## src/rtl/prbs_pkg.sv

```systemverilog
// Shared PRBS link definitions: transmitter FSM states, default sync word,
// PRBS-15 seed and feedback taps. Also used by pattern_detect and the PRBS checker.
package prbs_pkg;

    typedef enum logic [1:0] {
        ST_IDLE    = 2'd0,
        ST_PATTERN = 2'd1,
        ST_PRBS    = 2'd2
    } tx_state_e;

    localparam logic [31:0] PATTERN_DEFAULT     = 32'hCCDDEEFF;
    localparam logic [14:0] PRBS15_SEED_DEFAULT = 15'h7FFF;

    // x^15 + x^14 + 1: feedback is lfsr[14] ^ lfsr[13]
    localparam int PRBS15_TAP_HI = 14;
    localparam int PRBS15_TAP_LO = 13;

endpackage

```

## src/rtl/prbs_pattern_tx_if.sv

```systemverilog
// Control and serial-output bundle of the PRBS pattern transmitter.
interface prbs_pattern_tx_if;
    logic [2:0] n;
    logic       start;
    logic       stop;
    logic       data_out;
    logic       valid;
    logic       prbs_mode;
    logic       pattern_done;

    // master drives control and observes the serial stream
    modport master (
        output n, start, stop,
        input  data_out, valid, prbs_mode, pattern_done
    );

    // slave is the transmitter itself
    modport slave (
        input  n, start, stop,
        output data_out, valid, prbs_mode, pattern_done
    );
endinterface

```

## src/rtl/prbs_pattern_tx_lfsr.sv

```systemverilog
// PRBS-15 Fibonacci LFSR (x^15 + x^14 + 1). Reused by the receiver-side checker.
// The seed must be non-zero or the register locks up at all zeros.
module prbs15_lfsr
    import prbs_pkg::*;
(
    input  logic        clk,
    input  logic        rst,
    input  logic        load,
    input  logic        en,
    input  logic [14:0] seed,
    output logic        bit_out
);
    logic [14:0] lfsr;

    // reset and load both restart the sequence from the seed; load beats en
    always_ff @(posedge clk) begin
        if (!rst || load) begin
            lfsr <= seed;
        end else if (en) begin
            lfsr <= {lfsr[13:0], lfsr[PRBS15_TAP_HI] ^ lfsr[PRBS15_TAP_LO]};
        end
    end

    assign bit_out = lfsr[14];
endmodule

```

## src/rtl/prbs_pattern_tx.sv

```systemverilog
// Serial transmitter: n repetitions of a 32-bit sync word (MSB first),
// followed by a continuous PRBS-15 stream until stop.
module prbs_pattern_tx
    import prbs_pkg::*;
#(
    parameter logic [31:0] PATTERN = PATTERN_DEFAULT,
    parameter logic [14:0] SEED    = PRBS15_SEED_DEFAULT
) (
    input  logic               clk,
    input  logic               rst,
    prbs_pattern_tx_if.slave   bus
);
    tx_state_e  state;
    logic [4:0] bit_cnt;
    logic [2:0] rep_cnt;
    logic       data_q, valid_q, prbs_q, done_q;
    logic       lfsr_bit;
    logic       lfsr_load;
    logic       lfsr_en;

    // the LFSR restarts on every accepted start and steps once per PRBS bit sent
    assign lfsr_load = (state == ST_IDLE) && bus.start;
    assign lfsr_en   = (state == ST_PRBS);

    prbs15_lfsr u_lfsr (
        .clk     (clk),
        .rst     (rst),
        .load    (lfsr_load),
        .en      (lfsr_en),
        .seed    (SEED),
        .bit_out (lfsr_bit)
    );

    // FSM plus registered outputs; the bit for the current state is emitted at
    // the same edge that may leave it, so stop still lets that last bit out
    always_ff @(posedge clk) begin
        if (!rst) begin
            state   <= ST_IDLE;
            bit_cnt <= '0;
            rep_cnt <= '0;
            data_q  <= 1'b0;
            valid_q <= 1'b0;
            prbs_q  <= 1'b0;
            done_q  <= 1'b0;
        end else begin
            data_q  <= 1'b0;
            valid_q <= 1'b0;
            prbs_q  <= 1'b0;
            done_q  <= 1'b0;
            case (state)
                ST_IDLE: begin
                    // stop is ignored here, so start always wins
                    if (bus.start) begin
                        bit_cnt <= '0;
                        if (bus.n != 3'd0) begin
                            rep_cnt <= bus.n;
                            state   <= ST_PATTERN;
                        end else begin
                            state   <= ST_PRBS;
                        end
                    end
                end
                ST_PATTERN: begin
                    data_q  <= PATTERN[5'd31 - bit_cnt];
                    valid_q <= 1'b1;
                    bit_cnt <= bit_cnt + 5'd1;
                    if (bit_cnt == 5'd31) begin
                        rep_cnt <= rep_cnt - 3'd1;
                        if (rep_cnt == 3'd1) begin
                            done_q <= 1'b1;
                            state  <= ST_PRBS;
                        end
                    end
                    if (bus.stop) state <= ST_IDLE;
                end
                ST_PRBS: begin
                    data_q  <= lfsr_bit;
                    valid_q <= 1'b1;
                    prbs_q  <= 1'b1;
                    if (bus.stop) state <= ST_IDLE;
                end
                default: state <= ST_IDLE;
            endcase
        end
    end

    assign bus.data_out     = data_q;
    assign bus.valid        = valid_q;
    assign bus.prbs_mode    = prbs_q;
    assign bus.pattern_done = done_q;
endmodule

```

## src/flat_wrapper.sv

```systemverilog
// flat-port wrapper written by rule: the top's interface ports become plain ports
module prbs_pattern_tx_flat import prbs_pkg::*;
#(
    parameter logic [31:0] PATTERN = PATTERN_DEFAULT,
    parameter logic [14:0] SEED    = PRBS15_SEED_DEFAULT
)
  (clk, rst, bus_n, bus_start, bus_stop, bus_data_out, bus_valid, bus_prbs_mode, bus_pattern_done);
  prbs_pattern_tx_if bus_i ();
  input  logic clk;
  input  logic rst;
  input wire logic [$bits(bus_i.n)-1:0] bus_n;
  input wire logic [$bits(bus_i.start)-1:0] bus_start;
  input wire logic [$bits(bus_i.stop)-1:0] bus_stop;
  output wire logic [$bits(bus_i.data_out)-1:0] bus_data_out;
  output wire logic [$bits(bus_i.valid)-1:0] bus_valid;
  output wire logic [$bits(bus_i.prbs_mode)-1:0] bus_prbs_mode;
  output wire logic [$bits(bus_i.pattern_done)-1:0] bus_pattern_done;
  assign bus_i.n = bus_n;
  assign bus_i.start = bus_start;
  assign bus_i.stop = bus_stop;
  assign bus_data_out = bus_i.data_out;
  assign bus_valid = bus_i.valid;
  assign bus_prbs_mode = bus_i.prbs_mode;
  assign bus_pattern_done = bus_i.pattern_done;
  prbs_pattern_tx #(.PATTERN(PATTERN), .SEED(SEED)) u_core (.clk(clk), .rst(rst), .bus(bus_i));
endmodule
```

## config.mk

```make
export PLATFORM = ihp-sg13g2
export DESIGN_NAME = prbs_pattern_tx_flat
export DESIGN_NICKNAME = d
export VERILOG_FILES = /design/src/rtl/prbs_pkg.sv /design/src/rtl/prbs_pattern_tx_if.sv /design/src/rtl/prbs_pattern_tx_lfsr.sv /design/src/rtl/prbs_pattern_tx.sv /design/src/flat_wrapper.sv
export SDC_FILE = /design/constraint.sdc
export NUM_CORES = 1
export LEC_CHECK = 0
export BUFFER_PORTS_ARGS = -buffer_cell sg13g2_buf_4
export CAP_MARGIN = 20
export CORE_ASPECT_RATIO = 1.5
export CORE_UTILIZATION = 40
export CTS_CLUSTER_SIZE = 7
export DETAILED_ROUTE_END_ITERATION = 6
export SLEW_MARGIN = 10
export SYNTH_ARGS = -nofsm -noshare
export SYNTH_HDL_FRONTEND = slang
export SYNTH_SLANG_ARGS = --single-unit
```

## constraint.sdc

```tcl
create_clock -name clk -period 1.19 [get_ports clk]
set_clock_uncertainty 0.1 [all_clocks]
set_input_delay 0.119 -clock clk [delete_from_list [all_inputs] [get_ports clk]]
set_output_delay 0.119 -clock clk [all_outputs]
set_load 0.02 [all_outputs]
```

## ihp-sg13g2_excerpts/config.mk

```make
# Some lines of ihp-sg13g2/config.mk
# The design's config.mk overrides what is set with ?=.
export DONT_USE_CELLS += \
sg13g2_lgcp_1 \
sg13g2_sighold \
sg13g2_slgcp_1 \
sg13g2_dfrbp_2
export IO_PLACER_V ?= Metal2
export IO_PLACER_H ?= Metal3
export MIN_ROUTING_LAYER    ?= Metal2
export MAX_ROUTING_LAYER    ?= Metal5
```

## ihp-sg13g2_excerpts/tech.lef

```lef
# Some lines of ihp-sg13g2/lef/sg13g2_tech.lef
LAYER Metal1
  TYPE ROUTING ;
  DIRECTION HORIZONTAL ;
  PITCH 0.42 ;
  WIDTH 0.16 ;
END Metal1
LAYER Metal2
  TYPE ROUTING ;
  DIRECTION VERTICAL ;
  PITCH 0.48 ;
  WIDTH 0.20 ;
END Metal2
LAYER Metal3
  TYPE ROUTING ;
  DIRECTION HORIZONTAL ;
  PITCH 0.42 ;
  WIDTH 0.20 ;
END Metal3
LAYER Metal4
  TYPE ROUTING ;
  DIRECTION VERTICAL ;
  PITCH 0.48 ;
  WIDTH 0.20 ;
END Metal4
LAYER Metal5
  TYPE ROUTING ;
  DIRECTION HORIZONTAL ;
  PITCH 0.42 ;
  WIDTH 0.20 ;
END Metal5
# Some lines of ihp-sg13g2/lef/sg13g2_stdcell.lef
SITE CoreSite
  CLASS CORE ;
  SIZE 0.48 BY 3.78 ;
END CoreSite
```

## ihp-sg13g2_excerpts/setRC.tcl

```tcl
# Some lines of ihp-sg13g2/setRC.tcl
# kohm/um and pF/um, for estimates until the routed wires are extracted.
set_layer_rc -layer Metal2 -resistance 2.53519E-03 -capacitance 1.69121E-04
set_layer_rc -layer Metal3 -resistance 1.54329E-03 -capacitance 1.82832E-04
set_layer_rc -layer Metal4 -resistance 6.31424E-04 -capacitance 1.66454E-04
set_layer_rc -layer Metal5 -resistance 6.84051E-04 -capacitance 8.57431E-05
set_wire_rc -signal -resistance 2.07259E-03 -capacitance 1.73072E-04
set_wire_rc -clock -resistance 2.48603E-03 -capacitance 1.44812E-04
```

## ihp-sg13g2_excerpts/cells.lib

```liberty
/* An excerpt, not the whole library; the values are those that the flow read. Cells: for some kinds
   of gate, the type with the most total area after synthesis of the first run. It also covers part
   of the worst setup path after layout of the first run. Some of that path's arcs have their delay
   table, with only the index points near the path's slews and loads. Where several tables fit an
   arc's edges, the slowest sets its delay; tables that set no delay on this path are left out.
   Further tables are examples, with their first few index points only. Other cells, attributes and
   tables are omitted. */
/* ihp-sg13g2/lib/sg13g2_stdcell_typ_1p20V_25C.lib */
library (sg13g2_stdcell_typ_1p20V_25C) {
  delay_model : table_lookup;
  capacitive_load_unit (1,pf);
  leakage_power_unit : "1pW";
  time_unit : "1ns";
  voltage_unit : "1V";
  nom_temperature : 25;
  nom_voltage : 1.2;
  operating_conditions (sg13g2_stdcell_typ_1p20V_25C) {
    process : 1;
    temperature : 25;
    voltage : 1.2;
  }
  power_lut_template (POWER_7x7ds1) {
    variable_1 : input_transition_time;
    variable_2 : total_output_net_capacitance;
  }
  lu_table_template (TIMING_DELAY_7x7ds1) {
    variable_1 : input_net_transition;
    variable_2 : total_output_net_capacitance;
  }
  power_lut_template (passive_POWER_7x1ds1) {
    variable_1 : input_transition_time;
  }
  cell (sg13g2_a221oi_1) {
    area : 14.5152;
    pin (Y) {
      direction : "output";
      function : "!((A1*A2)+(B1*B2)+C1)";
      timing () {
        related_pin : "B2";
        timing_sense : negative_unate;
        timing_type : combinational;
        when : "(A1 * !A2 * B1 * !C1)";
        cell_rise (TIMING_DELAY_7x7ds1) {
          index_1 ("0.0186, 0.0966, 0.174");
          index_2 ("0.001, 0.0234");
          values ( \
            "0.107336, 0.3069", \
            "0.136267, 0.33759", \
            "0.157489, 0.364341" \
          );
        }
      }
    }
    pin (A1) {
      direction : "input";
      capacitance : 0.00296655;
    }
    pin (A2) {
      direction : "input";
      capacitance : 0.00300247;
    }
    pin (B1) {
      direction : "input";
      capacitance : 0.00292453;
    }
    pin (B2) {
      direction : "input";
      capacitance : 0.00302059;
    }
    pin (C1) {
      direction : "input";
      capacitance : 0.0028559;
    }
  }
  cell (sg13g2_a22oi_1) {
    area : 10.8486;
    pin (Y) {
      direction : "output";
      function : "!((A1*A2)+(B1*B2))";
      timing () {
        related_pin : "A1";
        timing_sense : negative_unate;
        timing_type : combinational;
        when : "(A2 * B1)";
        cell_rise (TIMING_DELAY_7x7ds1) {
          index_1 ("0.0186, 0.0966");
          index_2 ("0.001, 0.0234, 0.039");
          values ( \
            "0.0540753, 0.18555, 0.275741", \
            "0.082028, 0.218856, 0.30942" \
          );
        }
      }
    }
    pin (A1) {
      direction : "input";
      capacitance : 0.00310361;
    }
    pin (A2) {
      direction : "input";
      capacitance : 0.00309569;
    }
    pin (B1) {
      direction : "input";
      capacitance : 0.00303787;
    }
    pin (B2) {
      direction : "input";
      capacitance : 0.00301539;
    }
  }
  cell (sg13g2_buf_2) {
    area : 9.072;
    pin (X) {
      direction : "output";
      function : "A";
      timing () {
        related_pin : "A";
        timing_sense : positive_unate;
        timing_type : combinational;
        cell_rise (TIMING_DELAY_7x7ds1) {
          index_1 ("0.0966, 0.174");
          index_2 ("0.001, 0.0468, 0.078");
          values ( \
            "0.0935084, 0.164723, 0.20844", \
            "0.117733, 0.190429, 0.234213" \
          );
        }
      }
    }
    pin (A) {
      direction : "input";
      capacitance : 0.00261926;
    }
  }
  cell (sg13g2_buf_4) {
    area : 14.5152;
    pin (X) {
      direction : "output";
      function : "A";
      timing () {
        related_pin : "A";
        timing_sense : positive_unate;
        timing_type : combinational;
        cell_rise (TIMING_DELAY_7x7ds1) {
          index_1 ("0.0186, 0.0966");
          index_2 ("0.001, 0.0936, 0.156");
          values ( \
            "0.0708627, 0.146472, 0.190494", \
            "0.112562, 0.189354, 0.233147" \
          );
        }
      }
    }
    pin (A) {
      direction : "input";
      capacitance : 0.00370215;
    }
  }
  cell (sg13g2_dfrbpq_1) {
    area : 48.9888;
    cell_leakage_power : 510.516;
    pin (Q) {
      direction : "output";
      function : "IQ";
      timing () {
        related_pin : "CLK";
        timing_sense : non_unate;
        timing_type : rising_edge;
        cell_rise (TIMING_DELAY_7x7ds1) {
          index_1 ("0.0186, 0.0966");
          index_2 ("0.001, 0.0234");
          values ( \
            "0.156312, 0.221556", \
            "0.193883, 0.259702" \
          );
        }
      }
    }
    pin (CLK) {
      direction : "input";
      capacitance : 0.00276968;
      internal_power () {
        rise_power (passive_POWER_7x1ds1) {
          index_1 ("0.0186, 0.0966, 0.174");
          values ( \
            "0.0110468, 0.0106605, 0.0106869" \
          );
        }
      }
    }
    pin (D) {
      direction : "input";
      capacitance : 0.00141962;
    }
    pin (RESET_B) {
      direction : "input";
      capacitance : 0.00508666;
    }
    ff (IQ,IQN) {
      clear : "RESET_B'";
      clocked_on : "CLK";
      next_state : "D";
    }
  }
  cell (sg13g2_nand2_1) {
    area : 7.2576;
    cell_leakage_power : 81.2456;
    pin (Y) {
      direction : "output";
      function : "!(A*B)";
      internal_power () {
        related_pin : "B";
        rise_power (POWER_7x7ds1) {
          index_1 ("0.0186, 0.0966");
          index_2 ("0.001, 0.0234");
          values ( \
            "0.00191815, 0.00206323", \
            "0.00176814, 0.00192937" \
          );
        }
      }
    }
    pin (A) {
      direction : "input";
      capacitance : 0.00288593;
    }
    pin (B) {
      direction : "input";
      capacitance : 0.00297812;
    }
  }
  cell (sg13g2_nor2_1) {
    area : 7.2576;
    cell_leakage_power : 82.9235;
    pin (Y) {
      direction : "output";
      function : "!(A+B)";
      timing () {
        related_pin : "B";
        timing_sense : negative_unate;
        timing_type : combinational;
        cell_fall (TIMING_DELAY_7x7ds1) {
          index_1 ("0.0186, 0.0966, 0.174");
          index_2 ("0.001, 0.0234");
          values ( \
            "0.0219387, 0.0737406", \
            "0.0431965, 0.119781", \
            "0.0545436, 0.154157" \
          );
        }
      }
    }
    pin (A) {
      direction : "input";
      capacitance : 0.00304068;
    }
    pin (B) {
      direction : "input";
      capacitance : 0.00291906;
    }
  }
  cell (sg13g2_nor2b_2) {
    area : 12.7008;
    pin (Y) {
      direction : "output";
      function : "!(A+!B_N)";
      timing () {
        related_pin : "A";
        timing_sense : negative_unate;
        timing_type : combinational;
        cell_fall (TIMING_DELAY_7x7ds1) {
          index_1 ("0.0186, 0.0966, 0.174");
          index_2 ("0.001, 0.0468, 0.078");
          values ( \
            "0.0200522, 0.0762119, 0.112291", \
            "0.0392955, 0.122412, 0.161426", \
            "0.0494213, 0.157155, 0.202748" \
          );
        }
      }
    }
    pin (A) {
      direction : "input";
      capacitance : 0.00567165;
    }
    pin (B_N) {
      direction : "input";
      capacitance : 0.00268047;
    }
  }
}
```

# The excerpt's cells in the synthesized netlist of the first run
synth_cell_usage:
  columns: ["lib_cell", "count", "total_area_um2"]
  rows:
  - ["dfrbpq_1", 29, 1420.7]
  - ["nand2_1", 33, 239.5]
  - ["nor2_1", 16, 116.1]
  - ["a22oi_1", 7, 75.9]
  - ["a221oi_1", 2, 29.0]
  - ["buf_4", 2, 29.0]
  - ["buf_2", 3, 27.2]
  - ["nor2b_2", 2, 25.4]
  - ["other types (21)", 70, 709.4]
  - ["total", 164, 2672.3]

# Slew, load and delay along the final worst setup path of the first run
# Loads are pin plus wire capacitance. Wire resistance can move a delay away from a plain table lookup.
layout_path_start:
  path_kind: "reg2reg"
  launch_clk_at_ns: 0.2168
layout_path_arcs:
  columns: ["lib_cell", "pins", "edges", "wire_delay_in_ns", "in_slew_ns", "fanout", "load_pF", "cell_delay_ns", "out_arrival_ns"]
  rows:
  - ["dfrbpq_1", "CLK to Q", "rise to rise", 0.0000, 0.0357, 5, 0.0214, 0.2240, 0.4407]
  - ["buf_4", "A to X", "rise to rise", 0.0002, 0.0939, 7, 0.0357, 0.1395, 0.5804]
  - ["nor2b_2", "A to Y", "rise to fall", 0.0010, 0.0526, 2, 0.0073, 0.0377, 0.6192]
  - ["a22oi_1", "A1 to Y", "fall to rise", 0.0000, 0.0287, 4, 0.0166, 0.1497, 0.7689]
  - ["buf_2", "A to X", "rise to rise", 0.0002, 0.1710, 3, 0.0133, 0.1363, 0.9055]
  - ["nor2_1", "B to Y", "rise to fall", 0.0002, 0.0433, 1, 0.0036, 0.0356, 0.9412]
  - ["a221oi_1", "B2 to Y", "fall to rise", 0.0000, 0.0473, 1, 0.0043, 0.1473, 1.0885]
layout_capture:
  arrival_ns: 1.0885
  required_time_ns: 1.1624
  setup_slack_ns: 0.0738

==> flow_metrics.env, run 1 <==
export IMPL_syn_inst=164
export IMPL_grt_pass1_wl_um=7063
export IMPL_yosysSeqAreaShare=0.5316
export IMPL_rsz0062_at_grt="no"
export IMPL_yosysUniqueCellTypes=29
export IMPL_gp_congestion=0.4720
export IMPL_tritoncts="built"
export IMPL_min_path_cells=4
export IMPL_power_switching_mw=0.3229
export IMPL_cts_root_buf="buf_4"
export IMPL_hold_viol_final=0
export IMPL_n_tap_cell=0
export IMPL_clk_latency_ns=0.22
export IMPL_wl_per_cell_um=19.08
export IMPL_hold_path_class="input port to flip-flop"
export IMPL_dp_hpwl_um=3292
export IMPL_swShare=0.1657
export IMPL_p_comb_frac=0.074
export IMPL_die_x_um=101.7
export IMPL_cap_violations=0
export IMPL_numCtsBuffers=9
export IMPL_p_leak_nw=217.7
export IMPL_cp_cell_sequence="buf_4 -> nor2b_2 -> a22oi_1 -> buf_2 -> nor2_1 -> a221oi_1"
export IMPL_clkTransAtPathRegs_ns=0.04
export IMPL_yosys_warnings=1
export IMPL_reg2reg_depth=6
export IMPL_drive_above_1_share=0.1339
export IMPL_drv_fanout=0
export IMPL_syn_area_per_cell_um2=16.30
export IMPL_p_clk_frac=0.264
export IMPL_finalCritPeriodShare=0.9379
export IMPL_wl_um=4275
export IMPL_vias=1210
export IMPL_drt_first_iter_violations=81
export IMPL_crit_path_start_kind="flip-flop"
export IMPL_worstPathRequired_ns=1.16
export IMPL_critPathArrivalTime_ns=1.09
export IMPL_antenna_found_initial=0
export IMPL_slew_violations=0
export IMPL_ys_seq_elements=29
export IMPL_slew_headroom=0.8973
export IMPL_critPathMaxFanout=7
export IMPL_synthFlopType="dfrbpq_1"
export IMPL_area_growth_pct=20.77
export IMPL_wl_metal4_um=168
export IMPL_cp_num_buf_inv=2
export IMPL_vdd_ir_drop_max_mv=4.363
export IMPL_period_minus_slack_ns=1.116
export IMPL_powerDensity_nw_per_um2=603.6
export IMPL_io_buffer_count=10
export IMPL_vias_per_cell=5.402
export IMPL_final_nets=230
export IMPL_dr_pass1_iters=4
export IMPL_metal3WireLength_um=1467
export IMPL_row_count=26
export IMPL_io_pins=11
export IMPL_synthesis_area_um2=2673
export IMPL_wl_metal2_um=2640
export IMPL_p_int_mw=1.625
export IMPL_htree_levels=3
export IMPL_seq_power_share=0.662
export IMPL_cpLargestDelayFamily="compound AO/OA/AOI/OAI gates"
export IMPL_ant_nets=0
export IMPL_initial_core_util=0.4105
export IMPL_status="finished clean"
export IMPL_tightestPinTransition_ns=0.2576
export IMPL_dieArea_um2=13750
export IMPL_setup_viol=0
export IMPL_clockBufferDepth=2
export IMPL_fp_coreArea_um2=6510
export IMPL_die_h_um=135.1
export IMPL_max_stage_delay_ns=0.22
export IMPL_tns_ns=0
export IMPL_drc=0
export IMPL_cts_sinks=29
export IMPL_crit_type="flip-flop to flip-flop"
export IMPL_n_antenna_cell=0
export IMPL_crit_slowest_cell="dfrbpq_1"
export IMPL_grt_max_degree=9
export IMPL_endpoint_kind="flip-flop"
export IMPL_crit_cells=6
export IMPL_finish_utilization=0.4958
export IMPL_grt_pass1_vias=1243
export IMPL_grt_usage=0.04852
export IMPL_overflow=0
export IMPL_fmax_mhz=895.9
cell usage in the layout (no fill, tap or decap), types with 7 or more instances in the layout:
cell type  instances
inv_1             10
dfrbpq_1          29
nand2_1           33
buf_1             12
o21ai_1            9
buf_4             20
a22oi_1            7
nor2_1            16
tiehi             29
nand3_1           16
sequential cells by signal (all words and copies together), names as in the netlist:
signal                   flops
u_core.bus.valid             1
u_core.rep_cnt               3
u_core.bus.data_out          1
u_core.bus.prbs_mode         1
u_core.bus.pattern_done      1
u_core.bit_cnt               5
u_core.state                 2
u_core.u_lfsr.lfsr          15
stage by stage:
| step | worst slack [ns] | hold WS [ns] | total power, mW | instance area [um^2] | cells |
|---|---|---|---|---|---|
| after floorplan | 0.1224 | 0.1036 | 1.397 | 2876 | 192 |
| after global placement | 0.1442 | 0.1949 | 1.434 | 3043 | 209 |
| after detailed placement | 0.07918 | 0.1904 | 1.438 | 3043 | 209 |
| after CTS | 0.04728 | 0.02143 | 1.960 | 3206 | 222 |
| after global routing | 0.01295 | 0.01571 | 2.029 | 3228 | 224 |
| final | 0.07384 | 0.02870 | 1.948 | 3228 | 224 |
worst min-delay path, cell delays in order:
cell and delay (ns):
buf_4 0.07, nor2_1 0.03, a221oi_1 0.06, nor2_1 0.03
power groups by stage:
| stage | Sequential [mW] | Combinational, mW | Clock (mW) |
|---|---|---|---|
| after floorplan | 1.30 | 0.0973 | 0 |
| after global placement | 1.30 | 0.133 | 0 |
| after detailed placement | 1.30 | 0.137 | 0 |
| after CTS | 1.29 | 0.140 | 0.532 |
| after global routing | 1.29 | 0.162 | 0.577 |
| final | 1.29 | 0.145 | 0.514 |
cells by family after synthesis:
kind of cell    share of synthesized area
simple gates                       0.2967
xor+xnor                         0.005432
compound gates                    0.08002
flops                              0.5316
buf+inv                           0.04956
mux                               0.03395
other cells                      0.002716
synth_stat cells, types with 2 or more instances:
master,number,share of area
or3_2,2,0.011
nand3_1,16,0.054
buf_4,2,0.011
nor4_1,2,0.0081
a21oi_1,3,0.010
nand4_1,2,0.0081
o21ai_1,9,0.031
inv_1,7,0.014
dfrbpq_1,29,0.53
a22oi_1,7,0.028
buf_1,2,0.0054
nor2b_1,3,0.010
nand2b_1,5,0.017
nand2_1,33,0.090
nor2_1,16,0.043
mux2_1,5,0.034
nor2b_2,2,0.0095
and2_1,4,0.014
buf_2,3,0.010
or3_1,2,0.0095
a221oi_1,2,0.011
path summary, 6_finish.rpt:
check                        start                    end  slack [ns]
min reg2reg  u_core.u_lfsr.lfsr[2]  u_core.u_lfsr.lfsr[2]        0.22
max reg2reg        u_core.state[0]      u_core.rep_cnt[0]        0.07
max                u_core.state[0]      u_core.rep_cnt[0]        0.07
min                       bus_stop        u_core.state[1]        0.03
repair_timing:
action,CTS,global route
hold buffers,1,0
setup endpoints to repair,0,1
gates resized for setup,0,2
hold endpoints to repair,3,0
setup buffers,0,2
final cells by class:
cell class	instances	area, um^2
multi-input cells	119	1112
inverters	7	38.10
clock buffers	9	130.6
clock inverters	3	16.33
repair buffers	28	299.4
fillers	393	3282
flip-flops and latches	29	1421
tie cells	29	210.5
per-layer routing:
metal	global-route usage	up-vias	part of all wire
Metal1	-	668	-
Metal2	0.1455	508	0.62
Metal3	0.05988	34	0.34
Metal4	0.003332	0	0.039
Metal5	0	-	0
Note: power is estimated with default switching activity, not from simulation.
==> run 2, diff against run 1 <==
- CORE_MARGIN: default -> 35
==> run 2 against run 1 <==
  * Setup slack lost 0.0030 ns
  * Largest power group unchanged
  * First-iteration DRC count increased by 22%
  * Total power is 0.17% higher
==> flow_metrics.env, run 2 (same netlist as run 1, synthesis figures left out) <==
export IMPL_final_cells=223
export IMPL_n_tap_cell=0
export IMPL_vdd_ir_drop_max_mv=3.825
export IMPL_final_setup_worst_slack_ns=0.07082
export IMPL_clockBufferDepth=2
export IMPL_tightestPinTransition_ns=0.2916
export IMPL_final_nets=229
export IMPL_regMostFlops="u_core.u_lfsr.lfsr"
export IMPL_dr_pass1_iters=4
export IMPL_layout_commonest_cell="nand2_1"
export IMPL_critPathArrivalTime_ns=1.11
export IMPL_n_antenna_cell=0
export IMPL_final_cell_mix="33 x nand2_1, 29 x dfrbpq_1, 29 x tiehi"
export IMPL_powerDensity_nw_per_um2=607.7
export IMPL_cp_num_buf_inv=1
export IMPL_slew_headroom=0.8837
export IMPL_fp_coreArea_um2=6260
export IMPL_io_pins=11
export IMPL_overflow=0
export IMPL_antenna_found_initial=0
export IMPL_cp_cell_sequence="and4_1 -> a22oi_1 -> buf_1 -> or2_2 -> o21ai_1"
export IMPL_fmax_mhz=893.5
export IMPL_period_minus_slack_ns=1.119
export IMPL_cap_violations=0
export IMPL_worstPathRequired_ns=1.19
export IMPL_cpLargestDelayFamily="simple AND/OR/NAND/NOR gates"
export IMPL_grt_max_degree=9
export IMPL_grt_usage=0.02984
export IMPL_min_from="bus_stop"
export IMPL_tritoncts="built"
export IMPL_crit_slowest_cell="dfrbpq_1"
export IMPL_vias=1205
export IMPL_rsz0062_at_grt="no"
export IMPL_dp_hpwl_um=3458
export IMPL_crit_path_start_kind="flip-flop"
export IMPL_drv_fanout=0
export IMPL_cts_setup_buffers=0
export IMPL_setup_viol=0
export IMPL_hold_path_class="input port to flip-flop"
export IMPL_grt_pass1_vias=1208
export IMPL_critPathMaxFanout=8
export IMPL_worstSetupStartpoint="u_core.state[0]"
export IMPL_dpl_cell_area_um2=3048
export IMPL_wl_per_cell_um=20.33
export IMPL_wl_metal2_um=2859
export IMPL_initial_core_util=0.4270
export IMPL_place_ws_ns=0.1027
export IMPL_ant_nets=0
export IMPL_reg_largest_list="u_core.u_lfsr.lfsr x15, u_core.bit_cnt x5, u_core.rep_cnt x3"
export IMPL_row_count=25
export IMPL_clk_latency_ns=0.22
export IMPL_crit_reg2reg_launch="u_core.state[0]"
export IMPL_dp_cells=210
export IMPL_finalCritPeriodShare=0.9405
export IMPL_crit_type="flip-flop to flip-flop"
export IMPL_grt_pass1_wl_um=7466
export IMPL_metal3WireLength_um=1613
export IMPL_wl_um=4534
export IMPL_dieArea_um2=23260
export IMPL_fin_area_um2=3211
export IMPL_die_x_um=136.7
export IMPL_holdWs_ns=0.02437
export IMPL_p_leak_nw=203.4
export IMPL_gp_congestion=0.4665
export IMPL_area_growth_pct=20.16
export IMPL_drive_above_1_share=0.1256
export IMPL_drc=0
export IMPL_largest_reg_flops=15
export IMPL_status="finished clean"
export IMPL_tns_ns=0
export IMPL_cts_resized=0
export IMPL_endpoint_kind="flip-flop"
export IMPL_die_h_um=170.1
export IMPL_numCtsBuffers=9
export IMPL_slew_violations=0
export IMPL_fin_total_pwr_mw=1.951
export IMPL_cts_root_buf="buf_4"
export IMPL_cts_hold_fix_buffers=1
export IMPL_wl_metal4_um=62
export IMPL_clkTransAtPathRegs_ns=0.04
export IMPL_drt_first_iter_violations=99
export IMPL_vias_per_cell=5.404
export IMPL_htree_levels=3
export IMPL_cts_sinks=29
export IMPL_hold_viol_final=0
export IMPL_finish_utilization=0.5130
export IMPL_max_stage_delay_ns=0.26
export IMPL_io_buffer_count=10
-- run 2: cell count changes in the layout (fill, tap and decap cells not counted) --
cell   previous run  this run
buf_2             4         3
buf_4            20        19
buf_1            12        13
-- run 2: final timing paths --
| kind | endpoint | slack [ns] | depth (start not counted) |
|---|---|---|---|
| setup / recovery | u_core.rep_cnt[1] | 0.07 | 5 |
| hold / removal | u_core.state[1] | 0.02 | 4 |
| setup reg to reg | u_core.rep_cnt[1] | 0.07 | 5 |
| hold reg to reg | u_core.u_lfsr.lfsr[2] | 0.21 | 2 |
-- run 2: power breakdown --
group          total (mW)  internal (mW)  switching (mW)
combinational       0.139         0.0616          0.0775
sequential           1.29           1.28          0.0135
clock               0.522          0.283           0.238
total                1.95           1.62           0.329
-- run 2: area by class of cell --
cell class | count | area (um^2)
flip-flops and latches | 29 | 1421
fillers | 368 | 3048
clock inverters | 3 | 16.33
multi-input cells | 119 | 1112
inverters | 7 | 38.10
tie cells | 29 | 210.5
repair buffers | 27 | 283.0
clock buffers | 9 | 130.6
-- run 2: worst reg2reg max path, stage delays in order (launching register included) --
cell and delay (ns):
dfrbpq_1 0.26, and4_1 0.19, a22oi_1 0.11, buf_1 0.12, or2_2 0.13, o21ai_1 0.09
-- run 2: routing by layer --
metal,up-vias,GRT usage,part of all wire
Metal1,667,-,-
Metal2,523,0.08440,0.63
Metal3,15,0.03933,0.36
Metal4,0,0,0.014
Metal5,-,0,0
==> run 3, diff against run 2 <==
- ABC_AREA: default -> 1
==> run 3 against run 2 <==
  * Setup slack worse by 0.0029 ns
  * Wire length is 3.9% lower
  * Combinational power grew to 7.1 times the previous value
  * First-iteration DRC count is 10% higher
  * Critical endpoint is now u_core.rep_cnt[0]
  * Largest power group unchanged
==> flow_metrics.env, run 3 <==
export IMPL_status="finished clean"
export IMPL_synth_largest_area_cell="dfrbpq_1"
export IMPL_crit_top_cell="nand2_2"
export IMPL_p_clk_frac=0.161
export IMPL_dpl_cell_area_um2=2941
export IMPL_critPathArrivalTime_ns=1.12
export IMPL_n_tap_cell=0
export IMPL_seq_power_share=0.534
export IMPL_dp_hpwl_um=3205
export IMPL_cts_root_buf="buf_4"
export IMPL_tritoncts="built"
export IMPL_layout_commonest_cell="nand2_1"
export IMPL_wl_metal2_um=2652
export IMPL_io_buffer_count=10
export IMPL_period_minus_slack_ns=1.122
export IMPL_worstPathRequired_ns=1.19
export IMPL_area_growth_pct=23.25
export IMPL_final_nets=231
export IMPL_cp_cell_sequence="nand2_2 -> nor2b_2 -> nand3_1 -> nand2_2 -> nand2_2 -> nor2_2 -> inv_2 -> nor2_1 -> nor3_1"
export IMPL_tightestPinTransition_ns=0.1692
export IMPL_ant_nets=0
export IMPL_ys_seq_elements=29
export IMPL_vdd_ir_drop_max_mv=7.500
export IMPL_finalCritPeriodShare=0.9429
export IMPL_critPathMaxFanout=6
export IMPL_hold_viol_final=0
export IMPL_grt_pass1_vias=1214
export IMPL_finish_utilization=0.5115
export IMPL_final_cell_mix="40 x nand2_1, 29 x tiehi, 28 x dfrbpq_1"
export IMPL_dieArea_um2=22730
export IMPL_initial_core_util=0.4150
export IMPL_reg2reg_depth=9
export IMPL_crit_reg2reg_launch="u_core.bit_cnt[0]"
export IMPL_r2r_end="u_core.rep_cnt[0]"
export IMPL_slew_headroom=0.9325
export IMPL_grt_max_degree=9
export IMPL_clockBufferDepth=2
export IMPL_gp_congestion=0.4784
export IMPL_largest_reg_flops=15
export IMPL_min_path_cells=5
export IMPL_endpoint_kind="flip-flop"
export IMPL_powerDensity_nw_per_um2=1021
export IMPL_yosysMostFrequentCell="nand2_1"
export IMPL_drive_above_1_share=0.1644
export IMPL_synthesis_area_um2=2560
export IMPL_drt_first_iter_violations=109
export IMPL_metal3WireLength_um=1564
export IMPL_drv_fanout=0
export IMPL_slew_violations=0
export IMPL_synth_common_cells="41 x nand2_1, 29 x dfrbpq_1, 17 x nand3_1, 13 x inv_1, 12 x nor2_1"
export IMPL_yosysUniqueCellTypes=25
export IMPL_die_h_um=168.0
export IMPL_drc=0
export IMPL_clkTransAtPathRegs_ns=0.04
export IMPL_wl_per_cell_um=19.36
export IMPL_wl_um=4356
export IMPL_ys_top_cells_by_area="dfrbpq_1 55%, nand2_1 12%, nand3_1 6.0%"
export IMPL_vias_per_cell=5.320
export IMPL_max_stage_delay_ns=0.22
export IMPL_power_switching_mw=0.9380
export IMPL_cts_sinks=29
export IMPL_overflow=0
export IMPL_swShare=0.2910
export IMPL_syn_inst=164
export IMPL_synth_top_area_share=0.5549
export IMPL_setup_viol=0
export IMPL_n_antenna_cell=0
export IMPL_io_pins=11
export IMPL_hold_path_class="input port to flip-flop"
export IMPL_fmax_mhz=891.2
export IMPL_row_count=25
export IMPL_worstSetupStartpoint="u_core.bit_cnt[0]"
export IMPL_fin_area_um2=3155
export IMPL_p_int_mw=2.285
export IMPL_clk_latency_ns=0.22
export IMPL_crit_path_start_kind="flip-flop"
export IMPL_synthFlopType="dfrbpq_1"
export IMPL_vias=1197
export IMPL_fp_coreArea_um2=6169
export IMPL_reg_largest_list="u_core.u_lfsr.lfsr x15, u_core.bit_cnt x5, u_core.rep_cnt x3"
export IMPL_die_x_um=135.3
export IMPL_syn_area_per_cell_um2=15.61
export IMPL_r2r_slack_ns=0.07
export IMPL_numCtsBuffers=9
export IMPL_rsz0062_at_grt="yes"
export IMPL_highest_layer="Metal4"
export IMPL_p_comb_frac=0.306
export IMPL_regMostFlops="u_core.u_lfsr.lfsr"
export IMPL_cap_violations=0
export IMPL_wl_metal4_um=139
export IMPL_crit_type="flip-flop to flip-flop"
export IMPL_dr_pass1_iters=4
export IMPL_grt_pass1_wl_um=6847
export IMPL_grt_usage=0.02799
export IMPL_hold_path_endpoint="u_core.rep_cnt[2]"
export IMPL_crit_slowest_cell="dfrbpq_2"
export IMPL_antenna_found_initial=0
export IMPL_yosysSeqAreaShare=0.5549
export IMPL_htree_levels=3
export IMPL_p_leak_nw=199.8
export IMPL_min_from="bus_n[2]"
export IMPL_yosys_warnings=1
-- run 3: cell types whose count changed in the layout (fill, tap and decap cells not counted), sizes merged, moves of 4 or more --
cell,before,now
nand2,33,45
inv,10,18
nor3,1,6
a22oi,7,2
and2,4,0
o21ai,9,5
mux2,5,0
a21oi,3,9
-- run 3: per-stage QoR --
stage	setup TNS (ns)	hold slack, ns	worst slack (ns)	total power, mW	cells
floorplan	0	0.1048	0.1794	2.411	192
global placement	0	0.1961	0.09702	2.623	207
detailed placement	0	0.1974	0.03491	2.666	207
CTS	0	0.06438	0.01497	3.200	220
global route	-0.05825	0.08335	-0.02331	3.442	225
finish	0	0.09289	0.06792	3.223	225
-- run 3: how the worst max path moves through the flow --
stage	to	slack [ns]	cells past startpoint
after detailed placement	u_core.rep_cnt[1]	0.03	9
after global routing	u_core.rep_cnt[0]	-0.02	9
after global placement	u_core.state[0]	0.1	9
after floorplan	u_core.rep_cnt[1]	0.18	9
after CTS	u_core.rep_cnt[1]	0.01	9
final	u_core.rep_cnt[0]	0.07	9
-- run 3: area by class of cell --
type / instances / area (um^2)
fill: 371 / 3014
multi-input combinational: 114 / 1009
sequential: 29 / 1422
inverter: 15 / 87.09
timing repair buffer: 26 / 279.4
tie: 29 / 210.5
clock inverter: 3 / 16.33
clock buffer: 9 / 130.6
-- run 3: kinds of logic (layout without fill, tap and decap cells) --
logic type      Yosys count  count (layout)  share of synthesized area
other cells               1              29                   0.002835
simple gates             94              94                     0.3048
compound gates           19              19                    0.07935
flops                    29              29                     0.5549
xor+xnor                  1               1                   0.005670
buf+inv                  20              53                    0.05245
-- run 3: power by group through the flow --
| stage | Clock, mW | Sequential, mW | Combinational [mW] |
|---|---|---|---|
| floorplan | 0 | 1.72 | 0.695 |
| global placement | 0 | 1.72 | 0.902 |
| detailed placement | 0 | 1.73 | 0.938 |
| CTS | 0.538 | 1.72 | 0.946 |
| global route | 0.587 | 1.74 | 1.12 |
| finish | 0.518 | 1.72 | 0.985 |
-- run 3: what timing repair did --
item | 4_1_cts | 5_1_grt
endpoints found under the hold margin | 3 | 0
setup buffers | 0 | 5
resized for setup | 0 | 5
hold buffers | 1 | 0
endpoints found under the setup margin | 0 | 5
-- run 3: critical path, delay by kind of cell, from the launching register on --
family,cells,cell delay [ns]
buffers and inverters,1,0.07
flip-flops,1,0.22
AND/OR/NAND/NOR,8,0.61
-- run 3: layer usage --
layer	vias to the layer above	GRT usage
Metal5	-	0
Metal3	28	0.03716
Metal2	520	0.07881
Metal4	0	0
Metal1	649	-
